File: src/rtl/pipe_pkg.sv
// Shared types and constants for the elastic stage-boundary pipeline register.
package pipe_pkg;

  typedef enum logic [1:0] {
    ST_EMPTY = 2'd0,
    ST_ONE   = 2'd1,
    ST_TWO   = 2'd2
  } state_e;

  // Bit positions inside the control field {RWSel[1:0], MemtoReg, RegWrite}
  localparam int CTRL_REGWRITE = 0;
  localparam int CTRL_MEMTOREG = 1;
  localparam int CTRL_RWSEL_LO = 2;

  localparam int DEF_DATA_W  = 32;
  localparam int DEF_NFIELDS = 6;
  localparam int DEF_RD_W    = 5;
  localparam int DEF_CTRL_W  = 4;
  localparam int DEF_CNT_W   = 16;

endpackage

File: src/rtl/pipe_payload_reg.sv
// Reset-to-zero payload register with load enable; holds one {ctrl, rd, data} entry.
module pipe_payload_reg #(
  parameter int W = 8
) (
  input  logic         clk,
  input  logic         reset,
  input  logic         ld,
  input  logic [W-1:0] d,
  output logic [W-1:0] q
);

  logic [W-1:0] pay_q;
  logic [W-1:0] pay_d;

  always_comb begin
    pay_d = pay_q;
    if (ld) pay_d = d;
  end

  always_ff @(posedge clk or posedge reset) begin
    if (reset) pay_q <= '0;
    else       pay_q <= pay_d;
  end

  assign q = pay_q;

endmodule

File: src/rtl/mem_wb_pipe_reg.sv
// Two-entry elastic pipeline register (main + skid) with flush, bubble-safe
// control outputs and a saturating back-pressure cycle counter.
module mem_wb_pipe_reg
  import pipe_pkg::*;
#(
  parameter int DATA_W  = DEF_DATA_W,
  parameter int NFIELDS = DEF_NFIELDS,
  parameter int RD_W    = DEF_RD_W,
  parameter int CTRL_W  = DEF_CTRL_W,
  parameter int CNT_W   = DEF_CNT_W
) (
  input  logic                      clk,
  input  logic                      reset,
  input  logic                      flush,
  input  logic                      in_valid,
  output logic                      in_ready,
  input  logic [CTRL_W-1:0]         in_ctrl,
  input  logic [RD_W-1:0]           in_rd,
  input  logic [NFIELDS*DATA_W-1:0] in_data,
  output logic                      out_valid,
  input  logic                      out_ready,
  output logic [CTRL_W-1:0]         out_ctrl,
  output logic [RD_W-1:0]           out_rd,
  output logic [NFIELDS*DATA_W-1:0] out_data,
  output logic [1:0]                occupancy,
  output logic [CNT_W-1:0]          stall_cnt,
  input  logic                      cnt_clr
);

  localparam int DW    = NFIELDS * DATA_W;
  localparam int PAY_W = CTRL_W + RD_W + DW;

  function automatic logic [CNT_W-1:0] sat_inc(input logic [CNT_W-1:0] v);
    logic [CNT_W-1:0] one;
    one = '0;
    one[0] = 1'b1;
    return (v == '1) ? v : v + one;
  endfunction

  state_e             state_q, state_d;
  logic [CNT_W-1:0]   stall_cnt_q, stall_cnt_d;
  logic               accept, pop;
  logic               main_ld, skid_ld;
  logic [PAY_W-1:0]   in_pay, main_d, main_q, skid_q;

  assign in_pay    = {in_ctrl, in_rd, in_data};
  assign in_ready  = (state_q != ST_TWO);
  assign out_valid = (state_q != ST_EMPTY);
  // Flush swallows a same-cycle accept even though in_ready may read 1
  assign accept    = in_valid && in_ready && !flush;
  assign pop       = out_valid && out_ready;

  always_comb begin
    state_d = state_q;
    main_ld = 1'b0;
    skid_ld = 1'b0;
    main_d  = in_pay;
    if (flush) begin
      state_d = ST_EMPTY;
    end else begin
      case (state_q)
        ST_EMPTY: begin
          if (accept) begin
            main_ld = 1'b1;
            state_d = ST_ONE;
          end
        end
        ST_ONE: begin
          if (accept && pop) begin
            main_ld = 1'b1;
          end else if (accept) begin
            skid_ld = 1'b1;
            state_d = ST_TWO;
          end else if (pop) begin
            state_d = ST_EMPTY;
          end
        end
        ST_TWO: begin
          if (pop) begin
            main_d  = skid_q;
            main_ld = 1'b1;
            state_d = ST_ONE;
          end
        end
        default: state_d = ST_EMPTY;
      endcase
    end
  end

  always_comb begin
    stall_cnt_d = stall_cnt_q;
    if (cnt_clr)
      stall_cnt_d = '0;
    else if (out_valid && !out_ready && !flush)
      stall_cnt_d = sat_inc(stall_cnt_q);
  end

  always_ff @(posedge clk or posedge reset) begin
    if (reset) begin
      state_q     <= ST_EMPTY;
      stall_cnt_q <= '0;
    end else begin
      state_q     <= state_d;
      stall_cnt_q <= stall_cnt_d;
    end
  end

  pipe_payload_reg #(.W(PAY_W)) u_main (
    .clk   (clk),
    .reset (reset),
    .ld    (main_ld),
    .d     (main_d),
    .q     (main_q)
  );

  pipe_payload_reg #(.W(PAY_W)) u_skid (
    .clk   (clk),
    .reset (reset),
    .ld    (skid_ld),
    .d     (in_pay),
    .q     (skid_q)
  );

  // Control is masked on bubbles so RegWrite can never fire on an invalid slot
  assign out_ctrl  = out_valid ? main_q[PAY_W-1 -: CTRL_W] : '0;
  assign out_rd    = main_q[DW +: RD_W];
  assign out_data  = main_q[DW-1:0];
  assign occupancy = state_q;
  assign stall_cnt = stall_cnt_q;

endmodule

File: config.mk
export PLATFORM = asap7
export DESIGN_NAME = mem_wb_pipe_reg
export DESIGN_NICKNAME = d
export VERILOG_FILES = /design/src/rtl/pipe_pkg.sv /design/src/rtl/pipe_payload_reg.sv /design/src/rtl/mem_wb_pipe_reg.sv
export SDC_FILE = /design/constraint.sdc
export NUM_CORES = 1
export LEC_CHECK = 0
export BUFFER_PORTS_ARGS = -buffer_cell BUFx4_ASAP7_75t_R
export CORE_ASPECT_RATIO = 1.4
export CORE_UTILIZATION = 48
export CORNER = TC
export DETAILED_ROUTE_END_ITERATION = 16
export PLACE_DENSITY = 0.77
export SYNTH_ARGS = -nofsm -noshare
export SYNTH_HDL_FRONTEND = slang
export SYNTH_SLANG_ARGS = --single-unit
File: constraint.sdc
# times in ps, capacitances in fF
create_clock -name clk -period 1670 [get_ports clk]
set_input_delay 167 -clock clk [delete_from_list [all_inputs] [get_ports clk]]
set_output_delay 167 -clock clk [all_outputs]
set_load 1 [all_outputs]
==> results.tsv, run 1 <==
metric	value	unit
wl_per_cell	2.26	um
crit_path_start	in_valid	
syn_area	307	um2
dpl.hpwl	4470	um
drt-m2-wl	2260	um
ctsLongestPathBuffers	3	
relSlewSlack	-0.0505	
cpLargestDelayFamily	buffers and inverters	
status	complete, but fails checks	
area.growth.synth_to_final	17.3	%
period_share	0.360	
chipWidth	23.4	um
synth_compound_gate_area_share	0.227	
ys_types	30	
m3_length	3060	um
pwr_density_cell	2310	nW/um2
die_h	31.9	um
post_cts.repair.setup_buffers	0	
fin_total_pwr	0.830	mW
min_from	u_main.q[12]	
min_path_type	flop to flop	
grt_pass1_vias	18700	
drtAntennaViolNets	0	
dp_cells	2810	
dieArea	746	um2
synth.area.top_cells	DFFASRHQNx1 (52%), NAND2x1 (12%), OA211x2 (7.8%), AOI21x1 (7.7%), OA21x2 (6.8%)	
io_buffers	427	
cpPeakStageDelay	92	ps
synth_seq_area_share	0.519	
required	1741	ps
instances_no_fill	2850	
crit_path_start_kind	primary input	
failed_checks	slew limit	
final_net_count	2822	
diodes	0	
drive_above_1_share	0.347	
insertion_delay	95	ps
final.min_clock_period	601	ps
route.detailed.drc	0	
synth_seq_cells	420	
ctsRootBufferMaster	BUFx8	
cts_tree	done	
syn_inst	2061	
synth_most_common_cell	DFFASRHQNx1	
clkTransAtPathRegs	21	ps
dr.first_iter.drc_count	548	
crit_chain	BUFx4, NAND2x1, OR4x1, BUFx3, BUFx3, BUFx6f, NAND2x1, OA21x2	
path_buf_inv	4	
wirelength	6440	um
hold_violations	0	
cts_hold_buf	0	
drtPass1Iterations	4	
synth_top_area_cell	DFFASRHQNx1	
synth_common_cells	DFFASRHQNx1 (420), NAND2x1 (407), BUFx2 (259)	
critPathSlowestCell	BUFx3	
drv_cap	0	
final.setup.tns	0	ps
yosys.area.top_type_share	0.519	
clock_skew	9.94	ps
async_flop_share	1.00	
initial_utilization	0.484	
synth_ff_type	DFFASRHQNx1	
place_congestion	0.570	
postSynthAreaPerCell	0.149	um2
crit_fanout	100	
clock-sinks	420	
routed_via_density	7.07	
yosys.area_share.xor_xnor	0.00328	
htreeDepth	1	
fin_hold_ws	56.6	ps
rows	110	
cp.arrival	672	ps
leakagePower	258	nW
grt.total_usage	0.101	
vias	20200	
grt_pass1_wl	10000	um
worstReg2RegStart	occupancy[1]	
yosys.area_share.simple	0.131	
setup_violations	0	
worstSetupEndpointType	flop	
core_area	634	um2
max_freq	1.66	GHz
tightest_slew	336	ps
yosys.area_share.adder	0	
yosys_warnings	1	
wl_m4	761	um
cts-resized-gates	0	
maxSlewViolCount	43	
synth_comb_area_leader	compound AO/OA/AOI/OAI gates	
grt_overflow	0	
crit_type	primary input to flop	
grt_max_degree	153	
cts_buffers	22	
ios	428	
vdd_drop_max	1.24	mV
grt_setup_unrepaired	no	
## sequential cells by signal (all words and copies together), names as in the netlist
| name | flops |
|---|---|
| occupancy | 2 |
| stall_cnt | 16 |
| u_main.q | 201 |
| u_skid.q | 201 |
## power by group
group,internal [mW],switching [mW],total (mW)
sequential,0.360,0.0488,0.409
clock,0.107,0.103,0.210
combinational,0.126,0.0858,0.212
## kinds of logic (layout without fill, tap and decap cells)
group	Yosys count	count (layout)
other	1	420
AO/OA/AOI/OAI	622	622
flip-flops	420	420
XOR/XNOR	6	6
AND/OR/NAND/NOR	456	456
buffers and inverters	556	706
## metal layers
metal | track usage | share of wire | up-vias
M5 | 0.0345 | 0.056 | 4
M4 | 0.0310 | 0.12 | 244
M7 | 0 | 0 | -
M6 | 0 | 0 | 2
M1 | - | - | 7199
M2 | 0.241 | 0.35 | 11300
M3 | 0.195 | 0.48 | 1456
## worst reg2reg max path, delay by kind of cell (launching register included)
kind	cells	stage delay (ps)
AND/OR/NAND/NOR	2	55
flip-flops	1	86
buffers and inverters	3	319
AO/OA/AOI/OAI	1	119
## layout by cell type, fill, tap and decap left out, drive strengths merged
master     instances
BUF              478
DFFASRHQN        420
TIEHI            420
NAND2            407
INV              228
OA211            204
OA21             204
AOI21            202
OR4               10
AND3              10
NOR2               7
OAI21              7
OR3                7
AND2               6
XNOR2              6
OR2                4
AO21               4
OR5                3
AO211              1
NOR3               1
AND4               1
## layout make-up
cell class / instances / area (um2)
Fill cell: 3071 / 274
Sequential cell: 420 / 159
Multi-Input combinational cell: 1084 / 111
Timing Repair Buffer: 446 / 46.2
Tie cell: 420 / 18.4
Inverter: 221 / 9.77
Clock buffer: 32 / 8.43
Tap cell: 220 / 6.42
Clock inverter: 7 / 0.612
## per-stage QoR
| stage | cell area, um2 | setup WS (ps) | util |
|---|---|---|---|
| 2_1_floorplan | 325 | 333 | - |
| 3_3_place_gp | 350 | 1034 | 0.553 |
| 3_5_place_dp | 350 | 1024 | 0.553 |
| 4_1_cts | 359 | 1121 | 0.567 |
| 5_1_grt | 360 | 1089 | 0.568 |
| 6_report | 360 | 1069 | 0.568 |
## worst paths after layout
path,endpoint,depth (start not counted),slack (ps)
worst max register to register,u_skid.q[41],6,1071
min in group asynchronous,u_skid.q[193],2,105
max in group asynchronous,u_skid.q[72],5,1164
worst min register to register,u_main.q[12],1,57
worst max-delay path,u_skid.q[39],8,1069
worst min-delay path,u_main.q[12],1,57
No activity file was read; power rests on OpenSTA's default activity.
==> inputs of run 2 (changes only) <==
PLACE_DENSITY = 0.8   (was 0.77)
clock period = 516 ps   (was 1670 ps; I/O delays follow)
==> results.tsv, run 2 (same netlist as run 1, synthesis figures left out) <==
metric	value	unit
dp_slack	132	ps
rrSetupSlack	91	ps
max_freq	2.35	GHz
wirelength	6870	um
io_buffers	427	
dpl-instance-area	354	um2
cts_buffers	22	
rows	110	
crit_fanout	92	
grt_pass1_wl	10800	um
r2r_end	u_main.q[118]	
drtAntennaViolNets	0	
dr.first_iter.drc_count	699	
core_area	634	um2
grt_setup_unrepaired	no	
cp.arrival	493	ps
top_layer_used	M7	
endpoint	u_main.q[118]	
cts_tree	done	
post-route-cell-area	387	um2
final_common_cell	BUFx4	
drive_above_1_share	0.424	
worstReg2RegStart	occupancy[0]	
route.detailed.drc	0	
wl_m4	886	um
routed_via_density	6.90	
crit_type	flop to flop	
fin_ws	91.2	ps
setup_violations	0	
vdd_drop_max	4.36	mV
place_congestion	0.556	
final.setup.tns	0	ps
insertion_delay	95	ps
drv_cap	0	
m3_length	3390	um
ctsRootBufferMaster	BUFx8	
required	584	ps
worstSetupEndpointType	flop	
initial_utilization	0.484	
ctsLongestPathBuffers	3	
crit_path_start	occupancy[0]	
pwr_density_cell	7110	nW/um2
period_share	0.823	
drt-m2-wl	2350	um
clock_skew	10.1	ps
chipWidth	23.4	um
drtPass1Iterations	4	
grt_pass1_vias	20500	
min_path_type	primary input to flop	
vias	22100	
crit_path_start_kind	flop	
min_from	in_data[91]	
reg2reg_depth	6	
maxSlewViolCount	0	
die_h	31.9	um
dieArea	746	um2
area.growth.synth_to_final	25.9	%
grt_max_degree	121	
dpl.hpwl	4740	um
status	completed	
grt_overflow	0	
final_net_count	3173	
relSlewSlack	0.133	
clock-sinks	420	
ios	428	
final.min_clock_period	425	ps
tightest_slew	277	ps
final_cell_mix	BUFx4 (427), DFFASRHQNx1 (420), TIEHIx1 (420), NAND2x1 (407), BUFx2 (327)	
hold_violations	0	
diodes	0	
clkTransAtPathRegs	20	ps
grt.total_usage	0.108	
cts-resized-gates	0	
leakagePower	285	nW
wl_per_cell	2.15	um
htreeDepth	1	
num-fill-cells	2720	
-- run 2: layout make-up --
type	instances	area (um2)	area share
Clock inverter	7	0.889	0.00230
Tie cell	420	18.4	0.0475
Clock buffer	33	8.50	0.0220
Timing Repair Buffer	797	72.4	0.187
Sequential cell	420	159	0.412
Tap cell	220	6.42	0.0166
Multi-Input combinational cell	1084	111	0.287
Inverter	221	9.87	0.0255
-- run 2: repair_timing --
action	4_1_cts	5_1_grt
setup buffers	0	0
endpoints found under the hold margin	317	44
endpoints found under the setup margin	0	0
hold buffers	280	44
-- run 2: how the worst min path moves through the flow --
stage | depth (start not counted) | slack [ps] | end
finish | 3 | 4 | u_skid.q[91]
global route | 3 | 0.02 | u_skid.q[45]
global placement | 1 | 58 | u_main.q[182]
floorplan | 1 | 46 | stall_cnt[15]
CTS | 3 | 0.002 | u_skid.q[109]
detailed placement | 1 | 58 | u_main.q[105]
-- run 2: critical path, cell delays in order, from the launching register on --
cell	delay, ps
DFFASRHQNx1	90
INVx3	18
OR4x1	41
BUFx6f	32
BUFx10	43
OA211x2	77
AOI21x1	15
-- run 2: stage by stage --
stage	utilization	hold WS (ps)	std cells	total power [mW]
after floorplan	-	46.2	2480	1.86
after global placement	0.558	57.7	2838	2.02
after detailed placement	0.558	57.9	2838	2.03
after CTS	0.605	0.00207	3158	2.75
after global routing	0.610	0.0239	3202	2.83
final	0.610	4.20	3202	2.75
-- run 2: where the power goes --
part	switching [mW]	internal, mW	total, mW
Clock	0.338	0.351	0.689
Sequential	0.160	1.16	1.32
Combinational	0.295	0.440	0.735
Total	0.792	1.96	2.75
-- run 2: per-layer routing --
metal	track usage	vias to the layer above
M1	-	7902
M2	0.258	12200
M3	0.220	1702
M4	0.0309	242
M5	0.0214	2
M6	0.0000826	2
M7	0.000527	-
==> inputs of run 3 (changes only) <==
clock period = 387 ps   (was 516 ps; I/O delays follow)
==> results.tsv, run 3 (same netlist as run 1, synthesis figures left out) <==
metric	value	unit
final_cell_mix	BUFx4 (427), DFFASRHQNx1 (420), TIEHIx1 (420), BUFx2 (417), NAND2x1 (407)	
vias	22400	
rows	110	
maxSlewViolCount	0	
dpl.hpwl	4690	um
insertion_delay	96	ps
cp.arrival	451	ps
final.min_clock_period	384	ps
rrSetupSlack	3	ps
setup_violations	0	
path_buf_inv	3	
r2r_end	u_main.q[93]	
num-fill-cells	2800	
htreeDepth	1	
final_common_cell	BUFx4	
status	completed	
min_from	in_data[10]	
crit_type	flop to flop	
post-route-cell-area	392	um2
io_buffers	427	
pwr_density_cell	9220	nW/um2
required	454	ps
register_area	159	um2
routed_via_density	6.84	
hold_end	u_skid.q[10]	
route.detailed.drc	0	
cpLargestDelayFamily	flip-flops	
m3_length	3620	um
dpl-instance-area	353	um2
relSlewSlack	0.0560	
drt-m2-wl	2380	um
clkTransAtPathRegs	23	ps
cts-resized-gates	0	
drtPass1Iterations	4	
cts_buffers	21	
period_share	0.992	
initial_utilization	0.484	
grt_pass1_vias	21000	
cpPeakStageDelay	89	ps
clock-sinks	420	
grt_overflow	0	
cts_tree	done	
tightest_slew	302	ps
core_area	634	um2
dieArea	746	um2
reg2reg_depth	6	
drv_cap	0	
hold_violations	0	
grt_pass1_wl	11200	um
area.growth.synth_to_final	27.6	%
drive_above_1_share	0.439	
leakagePower	290	nW
drtAntennaViolNets	0	
vdd_drop_max	5.66	mV
final_net_count	3251	
grt_setup_unrepaired	no	
crit_path_start_kind	flop	
ios	428	
final.setup.tns	0	ps
grtUsagem2	0.261	
diodes	0	
multi_input_area	111	um2
grt_most_used_layer	M2	
m4_usage	0.0257	
post_cts.repair.setup_buffers	0	
wirelength	7070	um
wl_per_cell	2.16	um
wl_m4	824	um
grt_max_degree	122	
crit_fanout	75	
chipWidth	23.4	um
worstReg2RegStart	occupancy[0]	
critPathSlowestCell	DFFASRHQNx1	
m3_usage	0.237	
ctsLongestPathBuffers	3	
worstSetupEndpointType	flop	
place_congestion	0.562	
clock_skew	12.4	ps
whs_path_depth	4	
crit_chain	INVx3, OR4x1, BUFx6f, BUFx10, OA211x2, AOI21x1	
ctsRootBufferMaster	BUFx8	
die_h	31.9	um
dr.first_iter.drc_count	764	
grt.total_usage	0.112	
min_path_type	primary input to flop	
max_freq	2.60	GHz
==> run 3: report_power, final <==
part	total, mW	internal, mW	switching (mW)
Combinational	0.997	0.597	0.399
Clock	0.849	0.405	0.443
Sequential	1.76	1.55	0.213
Total	3.61	2.55	1.06
==> run 3: metal layers <==
layer | vias up | share of wire
M7 | - | 0
M3 | 1677 | 0.51
M4 | 246 | 0.12
M2 | 12400 | 0.34
M1 | 8057 | -
M5 | 2 | 0.034
M6 | 0 | 0.00014
==> run 3: cell type report <==
cell class                      instances  area share
Clock buffer                           28      0.0187
Clock inverter                          9     0.00194
Inverter                              221      0.0252
Multi-Input combinational cell       1084       0.283
Sequential cell                       420       0.407
Tap cell                              220      0.0164
Tie cell                              420      0.0469
Timing Repair Buffer                  876       0.201
==> run 3: worst max-delay path by stage <==
stage / from / end / slack, ps / depth (start not counted)
4_1_cts: occupancy[0] / u_main.q[147] / 46 / 6
2_1_floorplan: reset / occupancy[0] / 67 / 1
6_report: occupancy[0] / u_main.q[93] / 3 / 6
5_1_grt: occupancy[0] / u_main.q[145] / 1 / 6
3_3_place_gp: occupancy[1] / u_main.q[124] / 50 / 5
3_5_place_dp: occupancy[0] / u_main.q[145] / 54 / 6
==> run 3: repair_timing <==
item                       CTS  global route
hold endpoints to repair   525             1
setup endpoints to repair    0            17
hold buffers               413             1
==> run 3: metrics by stage <==
step | setup slack (ps) | power, mW | instances | util | hold slack (ps)
after floorplan | 66.5 | 2.47 | 2480 | - | 33.3
after detailed placement | 54.1 | 2.71 | 2827 | 0.558 | 57.9
final | 3.00 | 3.61 | 3278 | 0.618 | 5.42
after global routing | 1.22 | 3.71 | 3278 | 0.618 | 2.89
after CTS | 46.2 | 3.61 | 3277 | 0.618 | 1.96
after global placement | 50.5 | 2.69 | 2827 | 0.558 | 57.6
==> run 3: tightest hold or removal path: stages <==
cell,delay (ps)
BUFx2,15
BUFx4,25
BUFx2,18
OA21x2,22
